[src/rtl/decoder_minterm_scanner.sv]
// Registered active-low N-to-2^N decoder with 138-style enables, a sum-of-minterms output
// and a self-test scan that captures the truth table. Optional mismatch counter: SCAN_MISMATCH_CNT_EN.
module decoder_minterm_scanner #(
   parameter int unsigned SEL_W = 3,
   parameter logic [(1<<SEL_W)-1:0] MINTERMS = 8'b1010_0101,
   parameter int unsigned STEP_DIV = 1
) (
   input  logic                      clk,
   input  logic                      rst_n,
   input  logic                      g1,
   input  logic                      g2a_n,
   input  logic                      g2b_n,
   input  logic                      mode,
   input  logic [SEL_W-1:0]          sel_in,
   input  logic                      start,
   output logic [(1<<SEL_W)-1:0]     y_n,
   output logic                      f_out,
   output logic [SEL_W-1:0]          cur_sel,
   output logic                      busy,
   output logic                      done,
   output logic [(1<<SEL_W)-1:0]     tt,
`ifdef SCAN_MISMATCH_CNT_EN
   output logic [SEL_W:0]            mismatch_cnt,
`endif
   output logic                      match
);

   localparam int unsigned NUM_CODES = 1 << SEL_W;
   localparam int unsigned STEP_W    = (STEP_DIV > 1) ? $clog2(STEP_DIV) : 1;
   localparam int unsigned MM_W      = SEL_W + 1;
   localparam logic [NUM_CODES-1:0] ONE      = NUM_CODES'(1);
   localparam logic [SEL_W-1:0]     LAST_SEL = {SEL_W{1'b1}};
   localparam logic [STEP_W-1:0]    LAST_STEP = STEP_W'(STEP_DIV - 1);

   localparam logic [1:0] IDLE = 2'd0;
   localparam logic [1:0] SCAN = 2'd1;
   localparam logic [1:0] DONE = 2'd2;

   logic [1:0]           state, state_nxt;
   logic [STEP_W-1:0]    step_cnt, step_nxt;
   logic [SEL_W-1:0]     cur_sel_nxt;
   logic [NUM_CODES-1:0] y_n_nxt, tt_nxt;
   logic                 f_nxt, busy_nxt, done_nxt, match_nxt;

   logic en_c, capture_c, cap_bit_c, scan_start_c;

   assign en_c         = g1 & ~g2a_n & ~g2b_n;
   assign capture_c    = en_c & (step_cnt == LAST_STEP);
   assign scan_start_c = (state == IDLE) & mode & start;
   // function value of the code currently on the outputs
   assign cap_bit_c    = |((ONE << cur_sel) & MINTERMS);

   // state register
   always_ff @(posedge clk or negedge rst_n) begin
      if (!rst_n) state <= IDLE;
      else        state <= state_nxt;
   end

   // next-state and next-output logic
   always_comb begin
      state_nxt   = state;
      step_nxt    = step_cnt;
      cur_sel_nxt = cur_sel;
      tt_nxt      = tt;
      match_nxt   = match;
      busy_nxt    = 1'b0;
      done_nxt    = 1'b0;
      case (state)
         IDLE: begin
            if (scan_start_c) begin
               state_nxt   = SCAN;
               cur_sel_nxt = '0;
               step_nxt    = '0;
               tt_nxt      = '0;
               match_nxt   = 1'b0;
               busy_nxt    = 1'b1;
            end else if (!mode) begin
               cur_sel_nxt = sel_in;
            end
         end
         SCAN: begin
            busy_nxt = 1'b1;
            if (capture_c) begin
               tt_nxt[cur_sel] = cap_bit_c;
               step_nxt        = '0;
               if (cur_sel == LAST_SEL) begin
                  // match is resolved here so it is already valid while done is high
                  state_nxt   = DONE;
                  cur_sel_nxt = '0;
                  busy_nxt    = 1'b0;
                  done_nxt    = 1'b1;
                  match_nxt   = (tt_nxt == MINTERMS);
               end else begin
                  cur_sel_nxt = cur_sel + 1'b1;
               end
            end else if (en_c) begin
               step_nxt = step_cnt + 1'b1;
            end
         end
         DONE: begin
            state_nxt = IDLE;
         end
         default: begin
            state_nxt = IDLE;
         end
      endcase
      y_n_nxt = en_c ? ~(ONE << cur_sel_nxt) : '1;
      f_nxt   = |(~y_n_nxt & MINTERMS);
   end

   // registered outputs
   always_ff @(posedge clk or negedge rst_n) begin
      if (!rst_n) begin
         step_cnt <= '0;
         cur_sel  <= '0;
         y_n      <= '1;
         f_out    <= 1'b0;
         busy     <= 1'b0;
         done     <= 1'b0;
         tt       <= '0;
         match    <= 1'b0;
      end else begin
         step_cnt <= step_nxt;
         cur_sel  <= cur_sel_nxt;
         y_n      <= y_n_nxt;
         f_out    <= f_nxt;
         busy     <= busy_nxt;
         done     <= done_nxt;
         tt       <= tt_nxt;
         match    <= match_nxt;
      end
   end

`ifdef SCAN_MISMATCH_CNT_EN
   logic [MM_W-1:0] mm_nxt;

   // saturating count of captured bits that disagree with the expected mask
   always_comb begin
      mm_nxt = mismatch_cnt;
      if (scan_start_c) begin
         mm_nxt = '0;
      end else if ((state == SCAN) && capture_c && (cap_bit_c != MINTERMS[cur_sel]) &&
                   (mismatch_cnt != MM_W'(NUM_CODES))) begin
         mm_nxt = mismatch_cnt + 1'b1;
      end
   end

   always_ff @(posedge clk or negedge rst_n) begin
      if (!rst_n) mismatch_cnt <= '0;
      else        mismatch_cnt <= mm_nxt;
   end
`endif

endmodule

[config.mk]
export PLATFORM = ihp-sg13g2
export DESIGN_NAME = decoder_minterm_scanner
export DESIGN_NICKNAME = d
export VERILOG_FILES = /design/src/rtl/decoder_minterm_scanner.sv
export SDC_FILE = /design/constraint.sdc
export NUM_CORES = 1
export LEC_CHECK = 0
export BUFFER_PORTS_ARGS = -buffer_cell sg13g2_buf_4
export CORE_UTILIZATION = 50
export DETAILED_ROUTE_END_ITERATION = 6
export PLACE_DENSITY = 0.76
export SLEW_MARGIN = 15
export SYNTH_ARGS = -nofsm -noshare
export SYNTH_HDL_FRONTEND = slang
export SYNTH_SLANG_ARGS = --single-unit
[constraint.sdc]
create_clock -name clk -period 1.2 [get_ports clk]
set_input_delay 0.24 -clock clk [delete_from_list [all_inputs] [get_ports clk]]
set_output_delay 0.24 -clock clk [all_outputs]
set_load 0.05 [all_outputs]
After elaboration in Yosys (flattened, before gate mapping)
Index checks and enable logic that the tools add are counted.

word-level totals
  bits in registers = 26
  input bits = 10
  output and inout port bits = 23

operators by class
  add/subtract/negate cells = 2
  order comparisons = 2
  eq/ne operators = 7
  shift operators = 2
  multiplexer cells = 30
  bitwise gates (word level) = 10
  reduce and logical (&&, ||, !) cells = 9

operators by type and width
  operator             number
  $mux 8               3
  $not 8->8            2
  $pmux 8 s2           1
  $shl 1x3->8 const A  2
  $mux 1               12
  $mux 3               4
  $reduce_and 3->1     3
  $bwmux 8             1
  $eq 8x8->1 const B   1
  $reduce_or 4->1      2
  $mux 2               3
  $ne 2x2->1 const B   3
  $pmux 1 s2           3
  $pmux 3 s2           1
  $and 1x1->1          5
  $lt 3x4->1 const B   1
  $pmux 2 s2           1
  $reduce_and 4->1     1
  $add 3x1->3 const B  1
  $demux 1 s3          1
  $eq 3x3->1 const B   1
  $ge 3x1->1 const B   1
  $ne 3x3->1 const B   1
  $not 1->1            3
  other kinds (5)      5

Logic depth before layout (Yosys ltp)
Gate-level depths: netlist of the first run.

  depth in word-level cells = 11
  mapped depth = 7
  depth with buffers taken out = 5

Worst setup path after synthesis of the first run
No wires, ideal clock.

  path type = register to register
  start point = register cur_sel[0]
  end point = register match
  library setup time = 0.127 ns
  arrival time = 1.017 ns
  path slack = 0.057 ns
  cell stages (with the launch flop) = 8
  path buffers = 2
  period minus slack after synthesis = 1.143 ns
  cells stage by stage = dfrbpq_1 > buf_8 > buf_1 > nand3b_1 > a21oi_1 > a21oi_1 > or2_1 > o21ai_1

on the way
  word-level cells in the longest chain between the ends = 9
  elaborated cells between the ends (all ways) = 15
  classes of those cells = order compare: 2; eq/ne: 3; shift: 1; mux: 6; reduce/logical: 3

ends and longest elaborated chain
  what                                                            RTL line  RTL
  start: declaration                                              18        output logic [SEL_W-1:0] cur_sel,
  start signal: assignment                                        124       cur_sel <= cur_sel_nxt;
  $lt 3x4->1 (not written as such) or $ge 3x1->1 (tied branches)  84        tt_nxt[cur_sel] = cap_bit_c;
  $logic_and 1x1->1 (not written as such)                         84
  $mux 1 (not written as such)                                    84
  $demux 1 s3                                                     84
  $bwmux 8                                                        84
  $eq 8x8->1                                                      92        match_nxt = (tt_nxt == MINTERMS);
  $mux 1                                                          86        if (cur_sel == LAST_SEL) begin
  $mux 1                                                          83        if (capture_c) begin
  $pmux 1 s2                                                      68        case (state)
  end signal: assignment                                          130       match <= match_nxt;
  end: declaration                                                25        output logic match

Parallel ways exist; a longest one is shown, timed or not. The select of a mux whose other input is x is not followed.
A chain may end at the register's enable or synchronous reset.

Worst setup path in the final report of the first run
  start point = register cur_sel[1]
  end point = output cur_sel[1]

No word-level cell between the ends.

==> results of run 1 <==
==> what timing repair did <==
item                                   CTS  global route
setup endpoints to repair                0             9
setup buffers                            0             4
endpoints found under the hold margin    0             0
resized for setup                        0             6
==> flip-flops by register name, indices dropped and copies added, names as in the netlist <==
register and cells:
cur_sel 3, step_cnt 1, f_out 1, state 2, busy 1, done 1
y_n 8, tt 8, match 1
==> cells in the mapped netlist (2+ instances only) <==
| cell | number |
|---|---|
| a21oi_1 | 11 |
| buf_8 | 5 |
| nor2_1 | 15 |
| inv_1 | 14 |
| nor2b_1 | 15 |
| or2_1 | 2 |
| and3_1 | 2 |
| nor2b_2 | 2 |
| nand4_1 | 2 |
| nand3_1 | 6 |
| nor3_1 | 5 |
| nor4_1 | 2 |
| o21ai_1 | 12 |
| nand2_1 | 6 |
| nand2b_1 | 7 |
| a221oi_1 | 2 |
| nand3b_1 | 2 |
| dfrbpq_1 | 26 |
| and2_1 | 2 |
==> per-layer routing <==
layer / GRT usage / up-vias / part of all wire
Metal3: 0.0886 / 23 / 0.43
Metal5: 0 / - / 0
Metal2: 0.170 / 498 / 0.54
Metal1: - / 615 / -
Metal4: 0 / 0 / 0.033
==> final cells by class <==
cell class	instances	area, µm²
Sequential cell	26	1280
Multi-Input combinational cell	99	940
Inverter	14	76.2
Timing Repair Buffer	55	644
Clock buffer	5	45.4
Clock inverter	2	10.9
Fill cell	254	1710
==> where the power goes <==
| part | switching [W] | internal [W] |
|---|---|---|
| Clock | 0.000172 | 0.0000888 |
| Combinational | 0.000620 | 0.000430 |
| Sequential | 0.0000783 | 0.00138 |
==> stage by stage <==
stage	cells	hold slack, ns	area [µm²]
final	201	0.237	3000
after global routing	201	0.211	3000
after CTS	197	0.229	2950
after detailed placement	190	0.291	2890
after global placement	190	0.277	2890
after floorplan	145	0.298	2410
==> kinds of logic (layout without fill, tap and decap cells) <==
logic type,Yosys count,in the layout,synth area share
buffers and inverters,20,76,0.0835
AO/OA/AOI/OAI,26,26,0.103
flip-flops,26,26,0.528
AND/OR/NAND/NOR,72,72,0.278
multiplexers,1,1,0.00752
==> worst max-delay path, cell delays in order, from the launching register on <==
cell,delay (ns)
dfrbpq_1,0.22
buf_1,0.18
buf_1,0.13
buf_4,0.13
==> worst min-delay path by stage <==
stage / startpoint / endpoint / cells after the start
floorplan: step_cnt$_DFFE_PN0P_ / step_cnt$_DFFE_PN0P_ / 1
global placement: match$_DFFE_PN0P_ / match$_DFFE_PN0P_ / 2
detailed placement: tt[6]$_DFFE_PN0P_ / tt[6]$_DFFE_PN0P_ / 1
CTS: rst_n / tt[6]$_DFFE_PN0P_ / 1
global route: rst_n / tt[6]$_DFFE_PN0P_ / 1
finish: rst_n / tt[6]$_DFFE_PN0P_ / 1
==> impl_results.md, run 1 <==
* Final setup vio count at 0
* Final net count at 211
* Yosys reg bits at 26
* Setup WS pre-CTS at -0.00968 ns
* Overall power at 0.00276 W
* P&R area growth vs syn at 24.2%
* Critical path type: reg2out
* Critical Path Sink: cur_sel[1]
* Final worst slack at 0.0971 ns
* Cell accounting for the most synthesized area: dfrbpq_1
* Clock slew seen by the registers of the worst setup and hold paths at about 0.070 ns
* CTS Root Cell: buf_2
* TritonCTS Buffers at 5
* Final Hold Fails at 0
* Synth unique cells at 26
* Die Footprint at 0.0109 mm²
* GRT Util Overall at 0.0619
* Vias in the first global route at 1143
* Power per Cell Area at 922 mW/mm²
* RD Place Congestion at 0.472
* Max Cap Violations at 0
* Clock latency at the later pin of the worst-skew pair at about 0.21 ns
* Die width at around 100 µm
* Status: complete, no violations
* Largest net degree at the start of global routing at 9
* First-pass GRT wire length at between 7000 and 8000 µm
* Max-slew violations at 0
* Required time worst endpoint at 0.96 ns
* Tmin final at 1.10 ns
* Fraction of layout cells with a size suffix above 1 at 0.264
* Antenna violations before repair at 0
* H-tree lvl count at 2
* Die H at 104 µm
* Worst r2r dst: match$_DFFE_PN0P_
* Slew HR at 0.896
* Gr ovfl total at 0
* WL/cell at between 20 and 25 µm
* Placed wire-length estimate at 3670 µm
* Drc violations at 0
* Core area at 0.00470 mm²
* Commonest cells after routing, fill and taps aside: buf_4 (32), dfrbpq_1 (23), inv_1 (16), buf_1 (16), nor2b_1 (15)
* Post-Route WL at approximately 4500 µm
* Startpoint type of the worst setup path: register
* Synth top area cells: dfrbpq_1 (53%), nor2b_1 (5.6%), buf_8 (4.9%)
* Worst slew pin tran at 0.261 ns
* Commonest non-fill, non-tap cell in the layout: buf_4
* Max-fanout violation count at 0
* # clock sinks at 26
* RSZ-0062 raised after global routing: no
* I/O Buffers at 32
* Sequential share of the synthesized area at 0.528
* Fmax at 907 MHz
* Fin Setup TNS at 0 ns
* Critical Path Sink Type: output pin
* N_taps at 0
* Hold buffers post-CTS at 0
* Worst hold path class: in2async
* Synthesized net count at around 160
* Final Cycle Share at 0.919
* Vias/cell at 5.65
* Core Rows at 18
* I/O pins at 33
* Longest Clk Path Bufs at 2
* Peak supply drop at between 0.009 and 0.01 V
* Vias at approximately 1100
* Worst setup startpoint: cur_sel[1]$_DFF_PN0_
* CTS tree: done
* Post-Syn Instances at 145
* Max Clock Skew at 0.0128 ns
* P_leak at 123 nW
* Worst r2r path cells at 6
* Initial detailed-routing violation count at 106
* Layout Utilization at 0.637
* Avg Inst Size Synth at 16.6 µm²
* Metal2 wire length at 2430 µm
* Synthesis warning total at 1
* Crit-path max FO at 8
* ANT cells at 0
* FF-to-FF Start: cur_sel[0]$_DFF_PN0_
* Initial core utilization at 0.513
* Flop2flop setup slack at approximately 0.097 ns
* Synth top area share at 0.528
* Drt first pass iters at 4
* Post-DRT Antenna Nets at 0
* Crit path DAT at 0.86 ns
* Synth Cell Area at 0.00241 mm²
* WL Metal4 at 150 µm
* Main synth FF type: dfrbpq_1
* Metal3 wire len at a little under 2000 µm
No activity file was read; power rests on OpenSTA's default activity.
==> run 2, diff against run 1 <==
Settings changed: ABC_CLOCK_PERIOD_IN_PS set to 1200, REMOVE_ABC_BUFFERS set to 1.
==> impl_results.md, run 2 (synthesis gave the netlist of run 1 again) <==
* Hold Slack at 0.216 ns (was 0.237 ns)
* Worst r2r path cells at 6 (unchanged)
* Fin cells at 206 (was 201)
* Startpoint type of the worst setup path: register (unchanged)
* Max Clock Skew at 0.0143 ns (was 0.0128 ns)
* Post-Route WL at 4680 µm (was 4500 µm)
* Antenna violations before repair at 0 (unchanged)
* ANT cells at 0 (unchanged)
* CTS Root Cell: buf_2 (unchanged)
* Largest regs: tt: 8 flops, y_n: 8 flops, cur_sel: 3 flops (unchanged)
* Core Rows at 18 (unchanged)
* Largest net degree at the start of global routing at 9 (unchanged)
* Top Metal Used: Metal4 (unchanged)
* Post-DRT Antenna Nets at 0 (unchanged)
* Fin Setup TNS at 0 ns (unchanged)
* Critical Path Sink Type: register (was output pin)
* GRT Util Overall at 0.0606 (was 0.0619)
* Initial detailed-routing violation count at 101 (was 106)
* Placed wire-length estimate at 3620 µm (was 3670 µm)
* WL/cell at 22.7 µm (was 22.4 µm)
* RD Place Congestion at 0.514 (was 0.472)
* Crit path DAT at 1.25 ns (was 0.86 ns)
* Vias in the first global route at 1149 (was 1143)
* Clock latency at the later pin of the worst-skew pair at 0.21 ns (about the same)
* Max-fanout violation count at 0 (unchanged)
* Final setup vio count at 0 (unchanged)
* WL Metal4 at 128 µm (was 150 µm)
* Critical path type: reg2reg (was reg2out)
* # clock sinks at 26 (unchanged)
* FF-to-FF Start: step_cnt$_DFFE_PN0P_ (was cur_sel[0]$_DFF_PN0_)
* Commonest cells after routing, fill and taps aside: buf_4 (32), buf_1 (21), dfrbpq_1 (20), inv_1 (16) (was buf_4 (32), dfrbpq_1 (23), inv_1 (16), buf_1 (16), nor2b_1 (15))
* Sequential Area at 0.00128 mm² (about the same)
* Final worst slack at 0.0436 ns (was 0.0971 ns)
* P_leak at 121 nW (was 123 nW)
* Max-slew violations at 0 (unchanged)
* Drt first pass iters at 4 (unchanged)
* Max Cap Violations at 0 (unchanged)
* Fillers at 257 (was 254)
* Worst slew pin tran at 0.286 ns (was 0.261 ns)
* Multi-input gate area at 940 µm² (unchanged)
* Worst r2r dst: y_n[4]$_DFF_PN1_ (was match$_DFFE_PN0P_)
* Peak supply drop at 0.00798 V (was 0.00973 V)
* Commonest non-fill, non-tap cell in the layout: buf_4 (unchanged)
* Final Cycle Share at 0.964 (was 0.919)
* Metal2 wire length at 2660 µm (was 2430 µm)
* I/O pins at 33 (unchanged)
* Status: complete, no violations (unchanged)
* Hold buffers post-CTS at 0 (unchanged)
* Cell Area, Placed at 0.00288 mm² (was 0.00289 mm²)
* TritonCTS Buffers at 5 (unchanged)
* Final Hold Fails at 0 (unchanged)
* Worst hold path class: in2async (unchanged)
* N_taps at 0 (unchanged)
* Crit-path max FO at 5 (was 8)
* Tmin final at 1.16 ns (was 1.10 ns)
* I/O Buffers at 32 (unchanged)
* Slew HR at 0.886 (was 0.896)
* Fraction of layout cells with a size suffix above 1 at 0.272 (was 0.264)
* Setup WS pre-CTS at -0.0369 ns (was -0.00968 ns)
* Power per Cell Area at 922 mW/mm² (about the same)
* Die Footprint at 0.0109 mm² (unchanged)
* P&R area growth vs syn at 26.0% (was 24.2%)
* Fmax at 865 MHz (was 907 MHz)
* Final instance area at 0.00304 mm² (was 0.00300 mm²)
* Die H at 104 µm (unchanged)
* First-pass GRT wire length at 7240 µm (was 7320 µm)
* Drc violations at 0 (unchanged)
* Clock slew seen by the registers of the worst setup and hold paths at 0.08 ns (was 0.07 ns)
* Core area at 0.00470 mm² (unchanged)
* Die width at 104 µm (unchanged)
* Dpl cells at 188 (was 190)
* Vias/cell at 5.66 (was 5.65)
* Required time worst endpoint at 1.29 ns (was 0.96 ns)
* Longest Clk Path Bufs at 2 (unchanged)
* Gr ovfl total at 0 (unchanged)
* Flop2flop setup slack at 0.04 ns (was 0.1 ns)
* Final net count at 216 (was 211)
* CTS tree: done (unchanged)
* Metal3 wire len at 1900 µm (was 1930 µm)
* H-tree lvl count at 2 (unchanged)
* Initial core utilization at 0.513 (unchanged)
* Vias at 1165 (was 1136)
[run 2: changes by cell type in the layout (fill, tap and decap cells not counted)]
cell	change
buf_1	+5
dfrbpq_1	-3
dfrbpq_2	+3
nand2_1	-1
nand2_2	+1
nor2_1	+1
nor2_2	-1
[run 2: power breakdown]
part / switching, W / internal (W)
clock network: 0.000176 / 0.0000890
registers: 0.0000971 / 0.00138
logic: 0.000616 / 0.000439
total: 0.000889 / 0.00191
[run 2: through the flow]
step,power (W),utilization
after global placement,0.00247,0.613
final,0.00280,0.646
after global routing,0.00293,0.646
after floorplan,0.00211,-
after CTS,0.00275,0.630
after detailed placement,0.00250,0.613
[run 2: worst max-delay path, cell delays in order (launching register included)]
cell and delay, ns:
dfrbpq_2 0.23, nor2b_2 0.09, nand4_1 0.17, a221oi_1 0.30, buf_1 0.13, nand2_1 0.07
nor2_1 0.05
[run 2: worst max-delay path by stage]
stage,startpoint,to
after floorplan,cur_sel[0]$_DFF_PN0_,y_n[0]$_DFF_PN1_
after global placement,g1,y_n[7]$_DFF_PN1_
after detailed placement,g1,y_n[7]$_DFF_PN1_
after CTS,state[0]$_DFFE_PN0P_,y_n[2]$_DFF_PN1_
after global routing,step_cnt$_DFFE_PN0P_,y_n[4]$_DFF_PN1_
final,step_cnt$_DFFE_PN0P_,y_n[4]$_DFF_PN1_
[run 2: timing repair]
action,CTS,global route
pin swaps,1,4
cloned,0,0
gates resized for setup,0,7
setup buffers,3,8
setup endpoints to repair,1,12
[run 2: cell type report]
| cell class | instances | share of cell area |
|---|---|---|
| multi-input combinational | 99 | 0.309 |
| inverter | 14 | 0.0251 |
| timing repair buffer | 60 | 0.224 |
| clock inverter | 2 | 0.00358 |
| clock buffer | 5 | 0.0149 |
| sequential | 26 | 0.423 |
[run 2: metal layers]
layer,GRT usage,vias to the layer above
Metal3,0.0926,32
Metal1,-,622
Metal4,0,0
Metal5,0,-
Metal2,0.158,511
==> run 3, diff against run 2 <==
Settings changed: CORE_UTILIZATION 50 to 45, PLACE_DENSITY 0.76 to 0.69, RECOVER_POWER set to 25.
==> impl_results.md, run 3 (synthesis gave the netlist of run 1 again) <==
* Status: complete, no violations (unchanged)
* Required time worst endpoint at 1.27 ns (was 1.29 ns)
* Worst slew pin tran at 0.256 ns (was 0.286 ns)
* Metal2 wire length at 2370 µm (was 2660 µm)
* Flop2flop setup slack at 0.07 ns (was 0.04 ns)
* ANT cells at 0 (unchanged)
* H-tree lvl count at 2 (unchanged)
* Peak supply drop at 0.0116 V (was 0.00798 V)
* Critical path type: reg2reg (unchanged)
* Core area at 0.00493 mm² (was 0.00470 mm²)
* RD Place Congestion at 0.485 (was 0.514)
* Drc violations at 0 (unchanged)
* Max-slew violations at 0 (unchanged)
* Antenna violations before repair at 0 (unchanged)
* Drt first pass iters at 4 (unchanged)
* Crit path DAT at 1.20 ns (was 1.25 ns)
* Power per Cell Area at 942 mW/mm² (was 922 mW/mm²)
* Vias at 1148 (was 1165)
* Metal3 wire len at 1930 µm (was 1900 µm)
* NetSw at 0.000875 W (was 0.000889 W)
* Die H at 108 µm (was 104 µm)
* Critical Path Sink Type: register (unchanged)
* Fraction of layout cells with a size suffix above 1 at 0.233 (was 0.272)
* P&R area growth vs syn at 25.8% (was 26.0%)
* CTS Root Cell: buf_4 (was buf_2)
* Reg power frac at 0.515 (was 0.529)
* Top Metal Used: Metal4 (unchanged)
* Commonest non-fill, non-tap cell in the layout: buf_4 (unchanged)
* Placed wire-length estimate at 3610 µm (was 3620 µm)
* Worst hold path class: in2reg (was in2async)
* Initial detailed-routing violation count at 95 (was 101)
* WHS Path Cells at 3
* Post-DRT Antenna Nets at 0 (unchanged)
* Hold Slack at 0.272 ns (was 0.216 ns)
* Initial core utilization at 0.489 (was 0.513)
* Gate power share at 0.366 (was 0.377)
* Die Footprint at 0.0117 mm² (was 0.0109 mm²)
* Post-Route WL at 4520 µm (was 4680 µm)
* Hold buffers post-CTS at 0 (unchanged)
* CP peak stage delay at 0.27 ns (was 0.30 ns)
* Startpoint type of the worst setup path: register (unchanged)
* Layout Utilization at 0.615 (was 0.646)
* Hold_sp: g1
* Buf+Inv Stages, Crit Path at 1 (unchanged)
* Worst r2r path cells at 6 (unchanged)
* Clk pwr share at 0.119 (was 0.095)
* Int Pwr at 0.00198 W (was 0.00191 W)
* Worst r2r dst: match$_DFFE_PN0P_ (was y_n[4]$_DFF_PN1_)
* # clock sinks at 26 (unchanged)
* Critical-path cell list: nand3_1 > nor4_2 > buf_1 > nor2_1 > or2_1 > o21ai_1 (was nor2b_2 > nand4_1 > a221oi_1 > buf_1 > nand2_1 > nor2_1)
* Clock latency at the later pin of the worst-skew pair at 0.20 ns (was 0.21 ns)
* Overall power at 0.00286 W (was 0.00280 W)
* Sw Ratio at 0.306 (was 0.317)
* Final setup vio count at 0 (unchanged)
* WHS Endpoint: done$_DFF_PN0_
* N_taps at 0 (unchanged)
* P_leak at 133 nW (was 121 nW)
* Slowest stage cell, crit path: nor4_2 (was a221oi_1)
* Clock slew seen by the registers of the worst setup and hold paths at 0.05 ns (was 0.08 ns)
* Final instance area at 0.00303 mm² (was 0.00304 mm²)
* CTS tree: done (unchanged)
* Crit path max-delay family: simple AND/OR/NAND/NOR gates (unchanged)
* Longest Clk Path Bufs at 2 (unchanged)
* Max Cap Violations at 0 (unchanged)
* Largest regs: tt: 8 flops, y_n: 8 flops, cur_sel: 3 flops (unchanged)
* Vias/cell at 5.68 (was 5.66)
* Final Hold Fails at 0 (unchanged)
* First-pass GRT wire length at 7340 µm (was 7240 µm)
* Max-fanout violation count at 0 (unchanged)
* FF-to-FF Start: cur_sel[0]$_DFF_PN0_ (was step_cnt$_DFFE_PN0P_)
* Cell Area, Placed at 0.00291 mm² (was 0.00288 mm²)
* Die width at 108 µm (was 104 µm)
* Core Rows at 18 (unchanged)
* Final net count at 212 (was 216)
* Slew HR at 0.898 (was 0.886)
* I/O pins at 33 (unchanged)
* Largest net degree at the start of global routing at 9 (unchanged)
* I/O Buffers at 32 (unchanged)
* Vias in the first global route at 1178 (was 1149)
* WL/cell at 22.4 µm (was 22.7 µm)
* Final Cycle Share at 0.938 (was 0.964)
* TritonCTS Buffers at 5 (unchanged)
* Max Clock Skew at 0.00683 ns (was 0.0143 ns)
* GRT Util Overall at 0.0566 (was 0.0606)
* WL Metal4 at 218 µm (was 128 µm)
* Gr ovfl total at 0 (unchanged)
* Tmin final at 1.13 ns (was 1.16 ns)
* Fin Setup TNS at 0 ns (unchanged)
* Crit-path max FO at 7 (was 5)
* Fmax at 888 MHz (was 865 MHz)
* Commonest cells after routing, fill and taps aside: buf_4 (36), buf_1 (24), dfrbpq_1 (23), inv_1 (16), nor2b_1 (15) (was buf_4 (32), buf_1 (21), dfrbpq_1 (20), inv_1 (16))
-- run 3: cell types whose count changed in the layout (fill, tap and decap cells not counted), sizes merged --
cell  before  now
buf       65   61
-- run 3: how the worst max path moves through the flow --
stage | start | endpoint | depth (start not counted)
2_1_floorplan | cur_sel[0]$_DFF_PN0_ | y_n[0]$_DFF_PN1_ | 5
3_3_place_gp | g1 | y_n[7]$_DFF_PN1_ | 6
3_5_place_dp | g1 | y_n[7]$_DFF_PN1_ | 6
4_1_cts | state[0]$_DFFE_PN0P_ | y_n[0]$_DFF_PN1_ | 5
5_1_grt | cur_sel[0]$_DFF_PN0_ | y_n[0]$_DFF_PN1_ | 5
6_report | cur_sel[0]$_DFF_PN0_ | match$_DFFE_PN0P_ | 6
-- run 3: power groups by stage --
stage	combinational [W]	clock, W	sequential, W
after floorplan	0.000395	0	0.00171
after global placement	0.00102	0	0.00148
after detailed placement	0.00104	0	0.00148
after CTS	0.00104	0.000355	0.00146
after global routing	0.00114	0.000387	0.00149
final	0.00105	0.000340	0.00147
-- run 3: per-layer routing --
| metal | global-route usage | up-vias |
|---|---|---|
| Metal1 | - | 621 |
| Metal3 | 0.0874 | 30 |
| Metal2 | 0.145 | 497 |
| Metal4 | 0.00201 | 0 |
| Metal5 | 0 | - |
-- run 3: final cells by class --
class                           count  area (µm²)
Fill cell                         281        1900
Sequential cell                    26        1280
Multi-Input combinational cell     99         947
Timing Repair Buffer               56         648
Inverter                           14        76.2
Clock buffer                        5        72.6
Clock inverter                      2        10.9
-- run 3: worst reg2reg max path, delay by kind of cell, from the launching register on --
family          cells  stage delay [ns]
compound gates      1             0.08
buf+inv             1             0.13
flops               1             0.23
simple gates        4             0.58
-- run 3: timing repair --
action	in CTS	in global routing
setup endpoints to repair	0	13
setup buffers	0	4
gates resized for setup	0	5
-- run 3: through the flow --
step / std cells / worst slack [ns]
finish: 202 / 0.0742
global route: 202 / -0.00522
detailed placement: 191 / -0.00893
CTS: 198 / 0.0401
global placement: 191 / 0.0399
floorplan: 139 / -0.0152
